## config.mk

```make
export PLATFORM = ihp-sg13g2
export DESIGN_NAME = param_register_file
export DESIGN_NICKNAME = d
export VERILOG_FILES = /design/src/rtl/param_register_file.sv
export SDC_FILE = /design/constraint.sdc
export NUM_CORES = 1
export LEC_CHECK = 0
export BUFFER_PORTS_ARGS = -buffer_cell sg13g2_buf_2
export CAP_MARGIN = 30
export CORE_MARGIN = 20
export CORE_UTILIZATION = 60
export CTS_CLUSTER_SIZE = 8
export DETAILED_ROUTE_END_ITERATION = 8
export GPL_TIMING_DRIVEN = 1
export MAX_ROUTING_LAYER = Metal4
export PLACE_DENSITY = 0.87
export SYNTH_ARGS = -nofsm -noshare
export SYNTH_HDL_FRONTEND = slang
export SYNTH_SLANG_ARGS = --single-unit
```

## constraint.sdc

```tcl
create_clock -name clk -period 1.8 [get_ports clk]
set_input_delay 0.27 -clock clk [delete_from_list [all_inputs] [get_ports clk]]
set_output_delay 0.27 -clock clk [all_outputs]
set_load 0.005 [all_outputs]
```

## src/rtl/param_register_file.sv

```systemverilog
// rtl/param_register_file.sv - parametrised register file with clear sweep, bypass, busy scoreboard
module param_register_file #(
  parameter int DATA_W      = 16,
  parameter int NUM_REGS    = 8,
  parameter int ADDR_W      = $clog2(NUM_REGS),
  parameter int NUM_RD      = 2,
  parameter bit SPECIAL_EN  = 1'b1,
  parameter int SPECIAL_IDX = NUM_REGS - 1
) (
  input  logic                     clk,
  input  logic                     rst_n,
  input  logic                     clear_req,
  output logic                     ready,
  input  logic                     we,
  input  logic [ADDR_W-1:0]        wr_addr,
  input  logic [DATA_W-1:0]        wd,
  input  logic [DATA_W-1:0]        ext_special,
  input  logic                     rsv_en,
  input  logic [ADDR_W-1:0]        rsv_addr,
  input  logic [NUM_RD*ADDR_W-1:0] rd_addr,
  output logic [NUM_RD*DATA_W-1:0] rd_data,
  output logic [NUM_RD-1:0]        rd_busy,
  output logic                     wr_err
);

  localparam logic [ADDR_W-1:0] SPEC_ADDR = ADDR_W'(SPECIAL_IDX);
  localparam logic [ADDR_W-1:0] LAST_ADDR = ADDR_W'(NUM_REGS - 1);

  typedef enum logic {ST_CLEAR, ST_READY} state_t;

  state_t              state;
  logic [ADDR_W-1:0]   sweep_cnt;
  logic [NUM_REGS-1:0] busy;
  logic [DATA_W-1:0]   mem [NUM_REGS];

  logic wr_special;
  logic rsv_special;
  logic wr_legal;

  assign wr_special  = SPECIAL_EN && (wr_addr == SPEC_ADDR);
  assign rsv_special = SPECIAL_EN && (rsv_addr == SPEC_ADDR);
  assign wr_legal    = we && !wr_special;

  always_ff @(posedge clk) begin
    if (!rst_n) begin
      state     <= ST_CLEAR;
      sweep_cnt <= '0;
      busy      <= '0;
      wr_err    <= 1'b0;
      ready     <= 1'b0;
    end else begin
      wr_err <= 1'b0;
      case (state)
        ST_CLEAR: begin
          wr_err <= we;
          if (clear_req) begin
            sweep_cnt <= '0;
          end else if (sweep_cnt == LAST_ADDR) begin
            state     <= ST_READY;
            ready     <= 1'b1;
            sweep_cnt <= '0;
          end else begin
            sweep_cnt <= sweep_cnt + 1'b1;
          end
        end
        ST_READY: begin
          if (clear_req) begin
            state     <= ST_CLEAR;
            ready     <= 1'b0;
            sweep_cnt <= '0;
            busy      <= '0;
          end else begin
            wr_err <= we && wr_special;
            if (we) busy[wr_addr] <= 1'b0;
            // Reservation is applied after the write so a new producer keeps the register busy
            if (rsv_en && !rsv_special) busy[rsv_addr] <= 1'b1;
          end
        end
      endcase
    end
  end

  // Storage has no reset; the sweep is what zeroes it
  always_ff @(posedge clk) begin
    if (rst_n) begin
      if (state == ST_CLEAR) begin
        mem[sweep_cnt] <= '0;
      end else if (!clear_req && wr_legal) begin
        mem[wr_addr] <= wd;
      end
    end
  end

  always_comb begin : rd_mux
    logic [ADDR_W-1:0] ra;
    ra      = '0;
    rd_data = '0;
    rd_busy = '0;
    for (int k = 0; k < NUM_RD; k++) begin
      ra = rd_addr[k*ADDR_W +: ADDR_W];
      if (ready) begin
        if (SPECIAL_EN && (ra == SPEC_ADDR)) begin
          rd_data[k*DATA_W +: DATA_W] = ext_special;
        end else if (wr_legal && (ra == wr_addr)) begin
          rd_data[k*DATA_W +: DATA_W] = wd;
        end else begin
          rd_data[k*DATA_W +: DATA_W] = mem[ra];
          rd_busy[k]                  = busy[ra];
        end
      end
    end
  end

endmodule

```

==> results, run 1 <==
- The run finished, with violations left.
- The checks that failed: fanout limit.
- The library cell contributing the largest single delay on the critical path is sg13g2_mux4_1.
- The power per standard cell area is roughly 470 nW/um^2.
- The maximum number of buffers from clock root to sink is 3.
- The leading register cell type out of synthesis is sg13g2_dfrbpq_1.
- The final-report hold violation count is 0.
- The standby leakage power is 0.550 uW.
- The later pin in the worst-skew pair is clocked with a latency of approximately 0.37 ns.
- The repair_antennas step left the layout with diodes totalling 0.
- The routed length per instance is approximately 34 um.
- The count of unique library cells instantiated by Yosys is 33.
- The core area is 25,700 um^2.
- The H-tree was split into 5 levels.
- The transition time at the pin with the least slew margin is around 0.43 ns.
- The setup slack at placement is 0.00187 ns.
- Clock-pin slew was measured on the worst setup and hold paths at about 0.020 ns.
- The clock tree from TritonCTS is done.
- Synthesis produced a netlist whose cell count is between 900 and 1,000.
- The placed cell count is ~1,100.
- The global placer's final weighted congestion is around 0.68.
- The detailed router put a total of just under 20 mm of wire on Metal2.
- Once detail routing completed, the nets flagged for antenna violations numbered 0.
- The setup TNS after final layout is 0 ns.
- The die is 202 um tall.
- The cell area after synthesis is approximately 16,000 um^2.
- The routed design uses between 4 and 5 mm of Metal4 wire.
- In this run the tightest slew margin relative to its limit is 0.829.
- The commonest cells after synthesis are sg13g2_o21ai_1, sg13g2_dfrbpq_1, sg13g2_inv_1.
- The sum of buffers and inverters on the critical path is 3.
- In the final layout, the multi-input gates occupy between 7000 and 8000 um^2.
- Setup violations remaining at the end of the flow were counted as 0.
- The count of inserted tapcells is 0.
- The number of max-capacitance violations reported is 0.
- Counting stages on the worst path, the most repeated cell is sg13g2_buf_2.
- Among cell families on the critical path, the largest total delay comes from buffers and inverters.
- At the end of the flow, the number of nets in the layout was approximately 1,200.
- The total via count in the routed design is 8,405.
- Dividing the final minimum period by the clock period gives 0.980.
- Compared with the post-synthesis result, the final layout area differs by 22.4%.
- The HPWL after detailed placement is about 29 mm.
- The worst setup path is of the input port to output port kind.
- The flip-flop and latch count after synthesis is 142.
- Between clock sinks in the finished design, the worst skew comes to ~0.0088 ns.
- The die is about 200 um wide.
- The via-per-instance ratio is around 7.
- Clock tree synthesis found a total of between 100 and 150 sinks.
- The hold buffer count at cts is 0.
- Once layout is complete, the cells apart from fillers number between 1,000 and 1,500.
- Of the post-synthesis cell area, the dominant cell type holds 0.440.
- At the worst endpoint, the arrival time is between 1 and 1.5 ns.
- Summed over all layers, the routed wires come to between 40 and 50 mm.
- Wire segments on Metal3 add up to ~16 mm in the final route.
- The minimum setup slack in the final design is between 0.03 and 0.04 ns.
- The number of buffers added by the clock tree synthesis step is 49.
- The count of unresolved DRC violations after routing is 0.
- Once layout is done, the placed cells without fillers occupy roughly 19,000 um^2.
- By instance count, the leading cell after synthesis is sg13g2_o21ai_1.
- After synthesis, the cell types taking the most area are sg13g2_dfrbpq_1, sg13g2_mux4_1, sg13g2_o21ai_1.
- The die covers slightly above 40,000 um^2.
- In this run the worst path has a maximum fanout of 7.
- The root buffer cell is sg13g2_buf_8.
- Summing all flip-flop and latch instances after layout gives just under 7000 um^2.
- The initial antenna violation count is 0.
- The worst IR drop on VDD is between 0.007 and 0.008 V.
- The total number of placement rows is 42.
- The number of port buffers is between 80 and 90.
- The average cell area after synthesis is between 15 and 20 um^2.
- The type of the tightest min-delay check is input port to flop.
- The achievable frequency is roughly 0.57 GHz.
- The number of global-route vias before repair is between 7,000 and 8,000.
- The total routing usage reported by global routing is 0.180.
- For this configuration, the core starts out at a cell density of 0.615.
- For this run, the number of Yosys warnings is 1.
- The share of layout cells above drive strength 1 is 0.150.
- Global routing finished with a remaining overflow of 0.
- The detailed router finished its first iteration with between 900 and 1,000 violations.
- The signal on the critical path passes through buf_2 -> buf_1 -> mux4_1 -> nand2_1 -> o21ai_1 -> a221oi_1 -> nor2_1 -> buf_2.
- The max-fanout violation count came to 1.
- The first global-routing pass estimated between 60 and 70 mm of wire.
- The post-route minimum period is between 1.5 and 2 ns.
- Of all cell types, the one taking the most synthesized area is sg13g2_dfrbpq_1.
- The worst setup path is captured at an output port.
- For this run, the register share of the synthesized area comes to 0.440.
- For this design the top-level I/O count stands at 85.
- The placed instances occupy a cell area of around 18,000 um^2.
- The sort of element at the start of the critical path is an input port.
- In this design, the stage delay of the slowest critical-path cell is between 0.2 and 0.3 ns.
- The layout filler cell count is 990.
- The final max-slew violation count is 0.
- The iteration count of the initial detailed-routing pass is 5.
- At the worst endpoint, the required time is roughly 1.5 ns.
- The pin count of the biggest net entering global routing is 17.
cells in the final DEF, fill, tap and decap left out, types with 2 or more instances in the layout:
master and n:
sg13g2_o21ai_1 161, sg13g2_dfrbpq_1 142, sg13g2_tiehi 142, sg13g2_inv_1 119
sg13g2_buf_2 99, sg13g2_nand2_1 89, sg13g2_buf_1 76, sg13g2_mux4_1 68
sg13g2_nor2_1 44, sg13g2_buf_8 41, sg13g2_nand3_1 36, sg13g2_a221oi_1 32
sg13g2_nor2b_1 22, sg13g2_a22oi_1 20, sg13g2_and2_1 19, sg13g2_mux2_1 19
sg13g2_buf_16 17, sg13g2_a21oi_1 9, sg13g2_buf_4 9, sg13g2_xor2_1 7
sg13g2_nand2b_1 7, sg13g2_nor3_1 5, sg13g2_nor4_2 4, sg13g2_nor2_2 4
sg13g2_and3_1 3, sg13g2_nand2_2 2, sg13g2_and4_1 2, sg13g2_nand3b_1 2
sg13g2_a21oi_2 2
sequential cells by signal (all words and copies together) (netlist names):
| register | flops |
|---|---|
| mem | 128 |
| busy | 8 |
| sweep_cnt | 3 |
| ready | 1 |
| state | 1 |
| wr_err | 1 |
cell families after synthesis:
family,after synthesis,share of synthesized area
compound gates,224,0.143
xor+xnor,8,0.00735
buf+inv,200,0.0920
flops,142,0.440
mux,87,0.186
other cells,1,0.000459
simple gates,244,0.131
where the power goes:
group,switching [uW],internal [uW]
Combinational,427,384
Clock,1190,2660
Sequential,62.4,4390
Total,1680,7430
what timing repair did:
item,in CTS,in global routing
setup endpoints to repair,0,11
gates resized for setup,0,5
setup buffers,0,7
path summary, 6_finish.rpt:
| kind | end | startpoint | slack, ns | cells after the start |
|---|---|---|---|---|
| worst min-delay path | wr_err | we | 0.11 | 2 |
| worst max-delay path | rd_data[2] | rd_addr[2] | 0.04 | 8 |
| worst max register to register | mem[0][8] | state | 0.17 | 6 |
| worst min register to register | mem[7][13] | mem[7][13] | 0.29 | 1 |
routing by layer:
metal / track usage / vias to the layer above / share of wire
Metal4: 0.0186 / 0 / 0.12
Metal5: - / - / 0
Metal2: 0.342 / 3886 / 0.48
Metal1: - / 3803 / -
Metal3: 0.179 / 716 / 0.39
worst reg2reg max path, stage by stage, from the launching register on:
cell and delay [ns]:
sg13g2_dfrbpq_1 0.25, sg13g2_nand4_1 0.34, sg13g2_buf_1 0.17, sg13g2_nor4_2 0.22, sg13g2_buf_1 0.28, sg13g2_nand2_1 0.14, sg13g2_o21ai_1 0.08
per-stage QoR:
stage,utilization,total power (uW),hold slack (ns)
after global placement,0.689,5210,0.277
after detailed placement,0.689,5240,0.287
after global routing,0.753,9330,0.0991
after CTS,0.750,9070,0.0915
final,0.753,9120,0.115
after floorplan,-,5030,0.263
final cells by class:
class,instances,share of cell area
clock buffer,49,0.0778
clock inverter,14,0.00394
inverter,105,0.0296
multi-input combinational,563,0.382
sequential,142,0.360
tie,142,0.0533
timing repair buffer,193,0.0938
Note: power is estimated with default switching activity, not from simulation.
==> run 2: changes to the inputs <==
CORE_UTILIZATION = 55   (was 60)
PLACE_DENSITY = 0.81   (was 0.87)
RECOVER_POWER = 50   (was unset)
clock period = 2.2 ns   (was 1.8 ns; I/O delays follow)
==> results, run 2 (synthesis gave the netlist of run 1 again) <==
- The HPWL after detailed placement came to 27.8 mm (-2.9%).
- The layer with the highest usage after global routing is Metal2.
- The cell family contributing the most delay on the critical path is buffers and inverters.
- The clock edge transition at the registers on the reported setup and hold paths is 0.02 ns (about the same).
- The via-per-instance ratio was 6.40 (-8.1%).
- The largest stage delay on the critical path came to 0.27 ns (-0.02 ns).
- The setup violation total in the final timing report is 0 (unchanged).
- The endpoint required time on the critical path is 1.87 ns (+0.34 ns).
- The critical-path maximum fanout is 8 (+1).
- The core area came to 28,100 um^2 (+9.4%).
- The worst register-to-register path begins at state.
- In the layout the commonest cells are sg13g2_o21ai_1, sg13g2_dfrbpq_1, sg13g2_tiehi.
- The maximum number of buffers from clock root to sink was 3 (unchanged).
- The most common cell after layout, fill and taps aside is sg13g2_o21ai_1.
- Dividing the final minimum period by the clock period gives 0.917.
- The total number of placement rows is 44 (+4.8%).
- The initial antenna violation count is 0 (unchanged).
- In this design, the critical path's most frequently occurring cell is sg13g2_buf_2.
- The width of the die was 209 um (+3.6%).
- The worst IR drop on VDD is 0.00594 V (-21%).
- The transition time at the pin with the least slew margin is 1.01 ns (+0.579 ns).
- The data arrival time of the critical path is 1.69 ns (+0.20 ns).
- The area of all placed cells without fillers is 19,100 um^2 (-1.1%).
- The starting density of the core is 0.562 (-0.0530).
- The endpoint identified for the worst register-to-register timing path is mem[2][9].
- The share of layout cells above drive strength 1 is 0.131 (-0.0190).
- The layout filler cell count is 1,269 (+28%).
- The signal on the critical path passes through buf_2 -> buf_4 -> buf_2 -> mux4_1 -> nand2_1 -> o21ai_1 -> a221oi_1 -> nor2_1 -> buf_2.
- The number of port buffers was 84 (unchanged).
- The Metal4 capacity usage during global routing was 0.00643 (-0.0121).
- The flow ran to the end, but the final reports show violations.
- The pin count of the biggest net entering global routing came to 17 (unchanged).
- The minimum setup slack in the final design was 0.182 ns (+0.146 ns).
- The flip-flop count of the largest register, all copies and words added is 128 (unchanged).
- The routed length per instance was 30.3 um (-10%).
- The post-cts gate resize count is 0 (unchanged).
- The hold buffer count at cts was 0 (unchanged).
- Ranked by flip-flop count, first place goes to mem.
- The setup slack at placement is 0.244 ns (+0.242 ns).
- The insertion delay of the later-clocked pin in the worst-skew pair is 0.37 ns (about the same).
- The achievable frequency is between 0.4 and 0.5 GHz.
- The worst hold path begins at rsv_addr[2].
- The number of max-capacitance violations reported is 0 (unchanged).
- The worst hold slack is 0.180 ns (+0.0649 ns).
- For hold timing, the worst endpoint is busy[6].
- The global-route wire length before repair was 55.6 mm (-8.4%).
- The tree is rooted in a sg13g2_buf_8.
- The number of antenna-violating nets in the routed design is 0 (unchanged).
- The count of inserted tapcells came to 0 (unchanged).
- The total global routing overflow came to 0 (unchanged).
- The setup TNS after final layout is 0 ns (unchanged).
- The post-detailed-routing wire length was 36.6 mm (-10%).
- The worst hold path cell count is 3 (+1).
- The count of clock tree sinks came to 142 (unchanged).
- The total via count in the routed design was 7,727 (-8.1%).
- The standby leakage power was 0.694 uW (+26%).
- The Metal4 routed wirelength is 2.56 mm (-48%).
- The number of cells traversed by the worst register-to-register path is 5 (-1).
- The final max-slew violation count is 0 (unchanged).
- The vertical die dimension is 209 um (+3.6%).
- For the finished layout, the period the worst path requires is 2.02 ns.
- The global-route track usage on Metal2 is 0.282 (-0.0597).
- The number of buffers added by the clock tree synthesis step is 49 (unchanged).
- The worst relative slew slack is 0.598 (-0.231).
- The worst setup slack for register-to-register paths is 0.23 ns (+0.06 ns).
- The final reports fail on fanout limit.
- The sum of buffers and inverters on the critical path is 4 (+1).
- The count of boundary I/O pins is 85 (unchanged).
- The class of the most critical setup path is input port to output port.
- The global placer's final weighted congestion is 0.655 (-3.9%).
- The area added between synthesis and finish is 21.0%.
- The type of the tightest min-delay check is input port to flop.
- The cell area after placement is 17,600 um^2 (-0.55%).
- The kind of capture point of the worst setup path is an output port.
- The total routing usage reported by global routing is 0.154 (-0.0261).
- The power per standard cell area was 388 nW/um^2 (-18%).
- The amount of wire on Metal3 after detailed routing is 15.8 mm (-1.9%).
- The iteration count of the initial detailed-routing pass was 5 (unchanged).
- The library cell contributing the largest single delay on the critical path is sg13g2_a221oi_1.
- The final-report hold violation count came to 0 (unchanged).
- The number of inserted diodes came to 0 (unchanged).
- The die area came to 43,900 um^2 (+7.3%).
- The length of routed wiring on Metal2 is 18.2 mm (-7.6%).
- The sort of element at the start of the critical path is an input port.
- The max-fanout violation count was 1 (unchanged).
- Setup repair after global routing left no endpoint under its margin.
- TritonCTS built the clock tree.
- The level count of the clock H-tree is 5 (unchanged).
- The global routing usage on Metal3 is 0.168 (-0.0109).
- The number of global-route vias before repair is 7,683 (-3.1%).
- The first-iteration detailed-routing DRC count is 580 (-36%).
- The number of nets in the layout is 1,245 (unchanged).
- The largest registers in the layout are mem (128), busy (8), sweep_cnt (3).
- The count of unresolved DRC violations after routing is 0 (unchanged).
- The number of buffers inserted to repair setup after CTS is 0 (unchanged).
- The final clock skew came to 0.00929 ns (+0.000461 ns).
run 2: changes by cell type in the layout (fill, tap and decap cells not counted):
cell and change:
sg13g2_and2_2 -1, sg13g2_buf_2 -6, sg13g2_buf_8 -5, sg13g2_buf_16 -1, sg13g2_and2_1 +1, sg13g2_buf_1 +18
sg13g2_nor4_1 +4, sg13g2_nor4_2 -4, sg13g2_buf_4 -6
run 2: layout make-up:
type	instances	area, um^2	share of cell area
multi-input combinational	563	7340	0.384
sequential	142	6960	0.364
timing repair buffer	193	1640	0.0858
clock buffer	49	1500	0.0787
tie	142	1030	0.0539
inverter	105	572	0.0299
clock inverter	14	76.2	0.00399
run 2: worst reg2reg max path, delay by kind of cell (launching register included):
family	cells	stage delay [ns]
AO/OA/AOI/OAI	1	0.05
buffers and inverters	1	0.34
flip-flops	1	0.25
AND/OR/NAND/NOR	3	1.21
run 2: metal layers:
metal | part of all wire | up-vias
Metal3 | 0.43 | 351
Metal1 | - | 3795
Metal2 | 0.50 | 3581
Metal5 | 0 | -
Metal4 | 0.070 | 0
run 2: power by group:
group	internal (uW)	switching, uW
Sequential	3600	44.4
Clock	2170	981
Combinational	301	320
Total	6070	1350
run 2: worst max path at each step:
| stage | slack [ns] | startpoint | cells past startpoint | to |
|---|---|---|---|---|
| finish | 0.18 | rd_addr[5] | 9 | rd_data[30] |
| floorplan | 0.59 | rd_addr[5] | 6 | rd_data[27] |
| global placement | 0.27 | rd_addr[5] | 9 | rd_data[23] |
| detailed placement | 0.24 | rd_addr[5] | 9 | rd_data[30] |
| global route | 0.12 | rd_addr[4] | 8 | rd_data[22] |
| CTS | 0.22 | rd_addr[4] | 8 | rd_data[22] |
run 2: metrics by stage:
stage	total power [uW]	instances	utilization
5_1_grt	7600	1208	0.680
3_3_place_gp	4250	1145	0.626
3_5_place_dp	4270	1145	0.626
4_1_cts	7400	1208	0.682
2_1_floorplan	4110	1047	-
6_report	7420	1208	0.680
==> run 3: changes to the inputs <==
ABC_AREA = 1   (was unset)
PLACE_DENSITY = 0.8   (was 0.81)
==> results, run 3 <==
- The most used flip-flop cell after synthesis is sg13g2_dfrbpq_1.
- The endpoint of the most critical setup path is rd_data[8].
- Walking the worst path, the cells encountered are buf_1 -> buf_1 -> xnor2_1 -> nand3_1 -> nor2_1 -> buf_4 -> a21oi_1 -> a22oi_1 -> buf_2.
- The worst setup path is captured at an output port.
- The portion of the post-synthesis area used by sequential elements came to 0.386 (-0.0541).
- The number of cells traversed by the worst register-to-register path was 12 (+7).
- The number of buffers inserted to repair setup after CTS is 0 (unchanged).
- The setup slack at placement came to 0.202 ns (-0.0419 ns).
- The number of cells produced by synthesis was 1,396 (+54%).
- The layout filler cell count was 1,686 (+33%).
- Setup repair after global routing left no endpoint under its margin.
- The cell area after placement is 19,800 um^2 (+13%).
- By count the netlist is led by sg13g2_nand2_1, sg13g2_nand3_1, sg13g2_a21oi_1.
- The post-cts gate resize count is 0 (unchanged).
- The first-iteration detailed-routing DRC count is 825 (+42%).
- The run finished, with violations left.
- The number of global-route vias before repair is 10,400 (+35%).
- The power per standard cell area came to 338 nW/um^2 (-13%).
- The flip-flop count of the largest register, all copies and words added is 128 (unchanged).
- The total routing usage reported by global routing is 0.179 (+0.0256).
- The share of the cycle needed by the critical path after routing is 0.945 (+0.0282).
- The critical-path maximum fanout came to 8 (unchanged).
- The sum of buffers and inverters on the critical path came to 4 (unchanged).
- The core area was 32,100 um^2 (+14%).
- The class of the most critical setup path is input port to output port.
- The critical path depth in cells is 9 (unchanged).
- The worst relative slew slack is 0.817 (+0.219).
- The share of layout cells above drive strength 1 came to 0.160 (+0.0295).
- The count of boundary I/O pins is 85 (unchanged).
- The length of routed wiring on Metal2 is 21.1 mm (+16%).
- The total number of placement rows is 47 (+6.8%).
- The level count of the clock H-tree came to 5 (unchanged).
- The max-fanout violation count is 1 (unchanged).
- The flip-flop and latch count after synthesis is 142 (unchanged).
- The average cell area after synthesis is 12.9 um^2 (-26%).
- The final max-slew violation count is 0 (unchanged).
- The most frequent cell after synthesis is sg13g2_nand2_1.
- The hold buffer count at cts is 0 (unchanged).
- The starting density of the core is 0.562 (about the same).
- The area share of the leading cell type in the synthesized netlist is 0.386 (-0.0541).
- In the final layout, the registers with the most flip-flops are mem (128), busy (8), sweep_cnt (3).
- The post-detailed-routing wire length is 47.7 mm (+30%).
- The via-per-instance ratio is 6.22 (-2.8%).
- The worst setup slack for register-to-register paths is 0.20 ns (-0.03 ns).
- The endpoint required time on the critical path came to 1.87 ns (about the same).
- The worst IR drop on VDD was 0.00907 V (+53%).
- The minimum setup slack in the final design came to 0.120 ns (-0.0619 ns).
- The slowest stage of the critical path belongs to the cell sg13g2_nor2_1.
- The vertical die dimension came to 221 um (+5.5%).
- The final reports fail on fanout limit.
- From synthesis to final layout, the design area changed by 18.3%.
- The clock tree from TritonCTS is done.
- By area the synthesized netlist is led by sg13g2_dfrbpq_1, sg13g2_nand3_1, sg13g2_nand2_1.
- The die area is 48,800 um^2 (+11%).
- The amount of wire on Metal3 after detailed routing is 22.5 mm (+43%).
- The cell area after synthesis is 18,000 um^2 (+14%).
- The insertion delay of the later-clocked pin in the worst-skew pair was 0.38 ns (about the same).
- The count of unresolved DRC violations after routing is 0 (unchanged).
- The width of the die came to 221 um (+5.5%).
- The number of max-capacitance violations reported was 0 (unchanged).
- The post-route minimum period was 2.08 ns (+0.0619 ns).
- The count of inserted tapcells was 0 (unchanged).
- The top register by number of flip-flops is mem.
- The number of antenna-violating nets in the routed design is 0 (unchanged).
- The HPWL after detailed placement is 37.3 mm (+34%).
- The endpoint identified for the worst register-to-register timing path is mem[2][11].
- The worst setup path is launched from an input port.
- The setup violation total in the final timing report came to 0 (unchanged).
- The transition time at the pin with the least slew margin is 0.459 ns (-0.549 ns).
- The type of the tightest min-delay check is input port to flop.
- The iteration count of the initial detailed-routing pass is 5 (unchanged).
- The data arrival time of the critical path came to 1.75 ns (+0.06 ns).
- The initial antenna violation count was 0 (unchanged).
- The routed length per instance is 27.5 um (-9.1%).
- The total via count in the routed design came to 10,800 (+39%).
- The worst hold path cell count came to 3 (unchanged).
- The root buffer cell is sg13g2_buf_8.
- The global placer's final weighted congestion is 0.742 (+13%).
- The total global routing overflow is 0 (unchanged).
- The launch instance of the worst register-to-register path is state.
- The setup TNS after final layout was 0 ns (unchanged).
- The most common cell after layout, fill and taps aside is sg13g2_nand2_1.
- The largest stage delay on the critical path was 0.34 ns (+0.07 ns).
- The count of unique library cells instantiated by Yosys is 28 (-15%).
- The cell family contributing the most delay on the critical path is buffers and inverters.
- The critical path starts at wr_addr[2].
- The achievable frequency is 0.481 GHz (-3.0%).
- The biggest area contributor in the post-synthesis netlist is sg13g2_dfrbpq_1.
- The clock edge transition at the registers on the reported setup and hold paths is 0.02 ns (about the same).
- The area of all placed cells without fillers is 21,300 um^2 (+11%).
- The standby leakage power is 0.786 uW (+13%).
- The number of nets in the layout is 1,771 (+42%).
- The final clock skew came to 0.0151 ns (+0.00584 ns).
- The number of inserted diodes is 0 (unchanged).
- In the layout the commonest cells are sg13g2_nand2_1, sg13g2_nand3_1, sg13g2_a21oi_1.
- The final-report hold violation count is 0 (unchanged).
- The maximum number of buffers from clock root to sink is 3 (unchanged).
- The Metal4 routed wirelength is 4.09 mm (+60%).
- The number of port buffers is 84 (unchanged).
- The number of warnings reported in the yosys synthesis log is 1 (unchanged).
- The global-route wire length before repair was 72.4 mm (+30%).
- The count of clock tree sinks is 142 (unchanged).
- The pin count of the biggest net entering global routing is 17 (unchanged).
- In this design, the critical path's most frequently occurring cell is sg13g2_buf_1.
- The number of buffers added by the clock tree synthesis step was 49 (unchanged).
[run 3: changes by cell type after synthesis, sizes merged, moves of 19 or more]
cell	delta
o21ai	-44
a21oi	+151
a221oi	-29
nand3	+191
and2	-19
nand2	+303
mux4	-68
[run 3: final cells by class]
class	count	area, um^2	area share
timing repair buffer	246	2030	0.0953
multi-input combinational	1028	9070	0.426
clock inverter	14	76.2	0.00358
tie	142	1030	0.0484
sequential	142	6960	0.327
clock buffer	49	1500	0.0706
inverter	113	626	0.0294
[run 3: layer usage]
metal | part of all wire | vias up | global-route usage
Metal1 | - | 5218 | -
Metal2 | 0.44 | 4888 | 0.299
Metal3 | 0.47 | 672 | 0.217
Metal4 | 0.086 | 0 | 0.0108
Metal5 | 0 | - | -
[run 3: kinds of logic (layout without fill, tap and decap cells)]
kind of cell              Yosys count  count (layout)  share of synthesized area
xor gates and xnor gates            8               8                    0.00645
muxes                               1               1                    0.00101
and+or+nand+nor                   724             724                      0.350
AOI/OAI and AO/OA                 295             295                      0.151
buffers and inverters             225             422                      0.105
other                               1             142                   0.000403
DFF                               142             142                      0.386
[run 3: power by group]
group / total [uW] / internal [uW] / switching [uW]
sequential: 3540 / 3530 / 15.1
combinational: 503 / 153 / 350
clock: 3160 / 2170 / 986
[run 3: metrics by stage]
stage,std cells,power (uW),hold slack [ns],util
2_1_floorplan,1537,3910,0.260,-
3_3_place_gp,1671,4040,0.276,0.618
3_5_place_dp,1671,4050,0.276,0.618
4_1_cts,1734,7190,0.110,0.667
5_1_grt,1734,7380,0.112,0.664
6_report,1734,7210,0.142,0.664
[run 3: how the worst min path moves through the flow]
stage | from | slack (ns) | endpoint
after global placement | mem[6][4] | 0.28 | mem[6][4]
after detailed placement | busy[7] | 0.28 | busy[7]
after global routing | rst_n | 0.11 | sweep_cnt[0]
after floorplan | busy[7] | 0.26 | busy[7]
final | rst_n | 0.14 | sweep_cnt[0]
after CTS | rst_n | 0.11 | sweep_cnt[0]
[run 3: worst register-to-register path: cells and delay by family, from the launching register on]
family	cells	stage delay, ns
buf+inv	4	0.59
compound gates	1	0.10
simple gates	7	0.97
flops	1	0.23
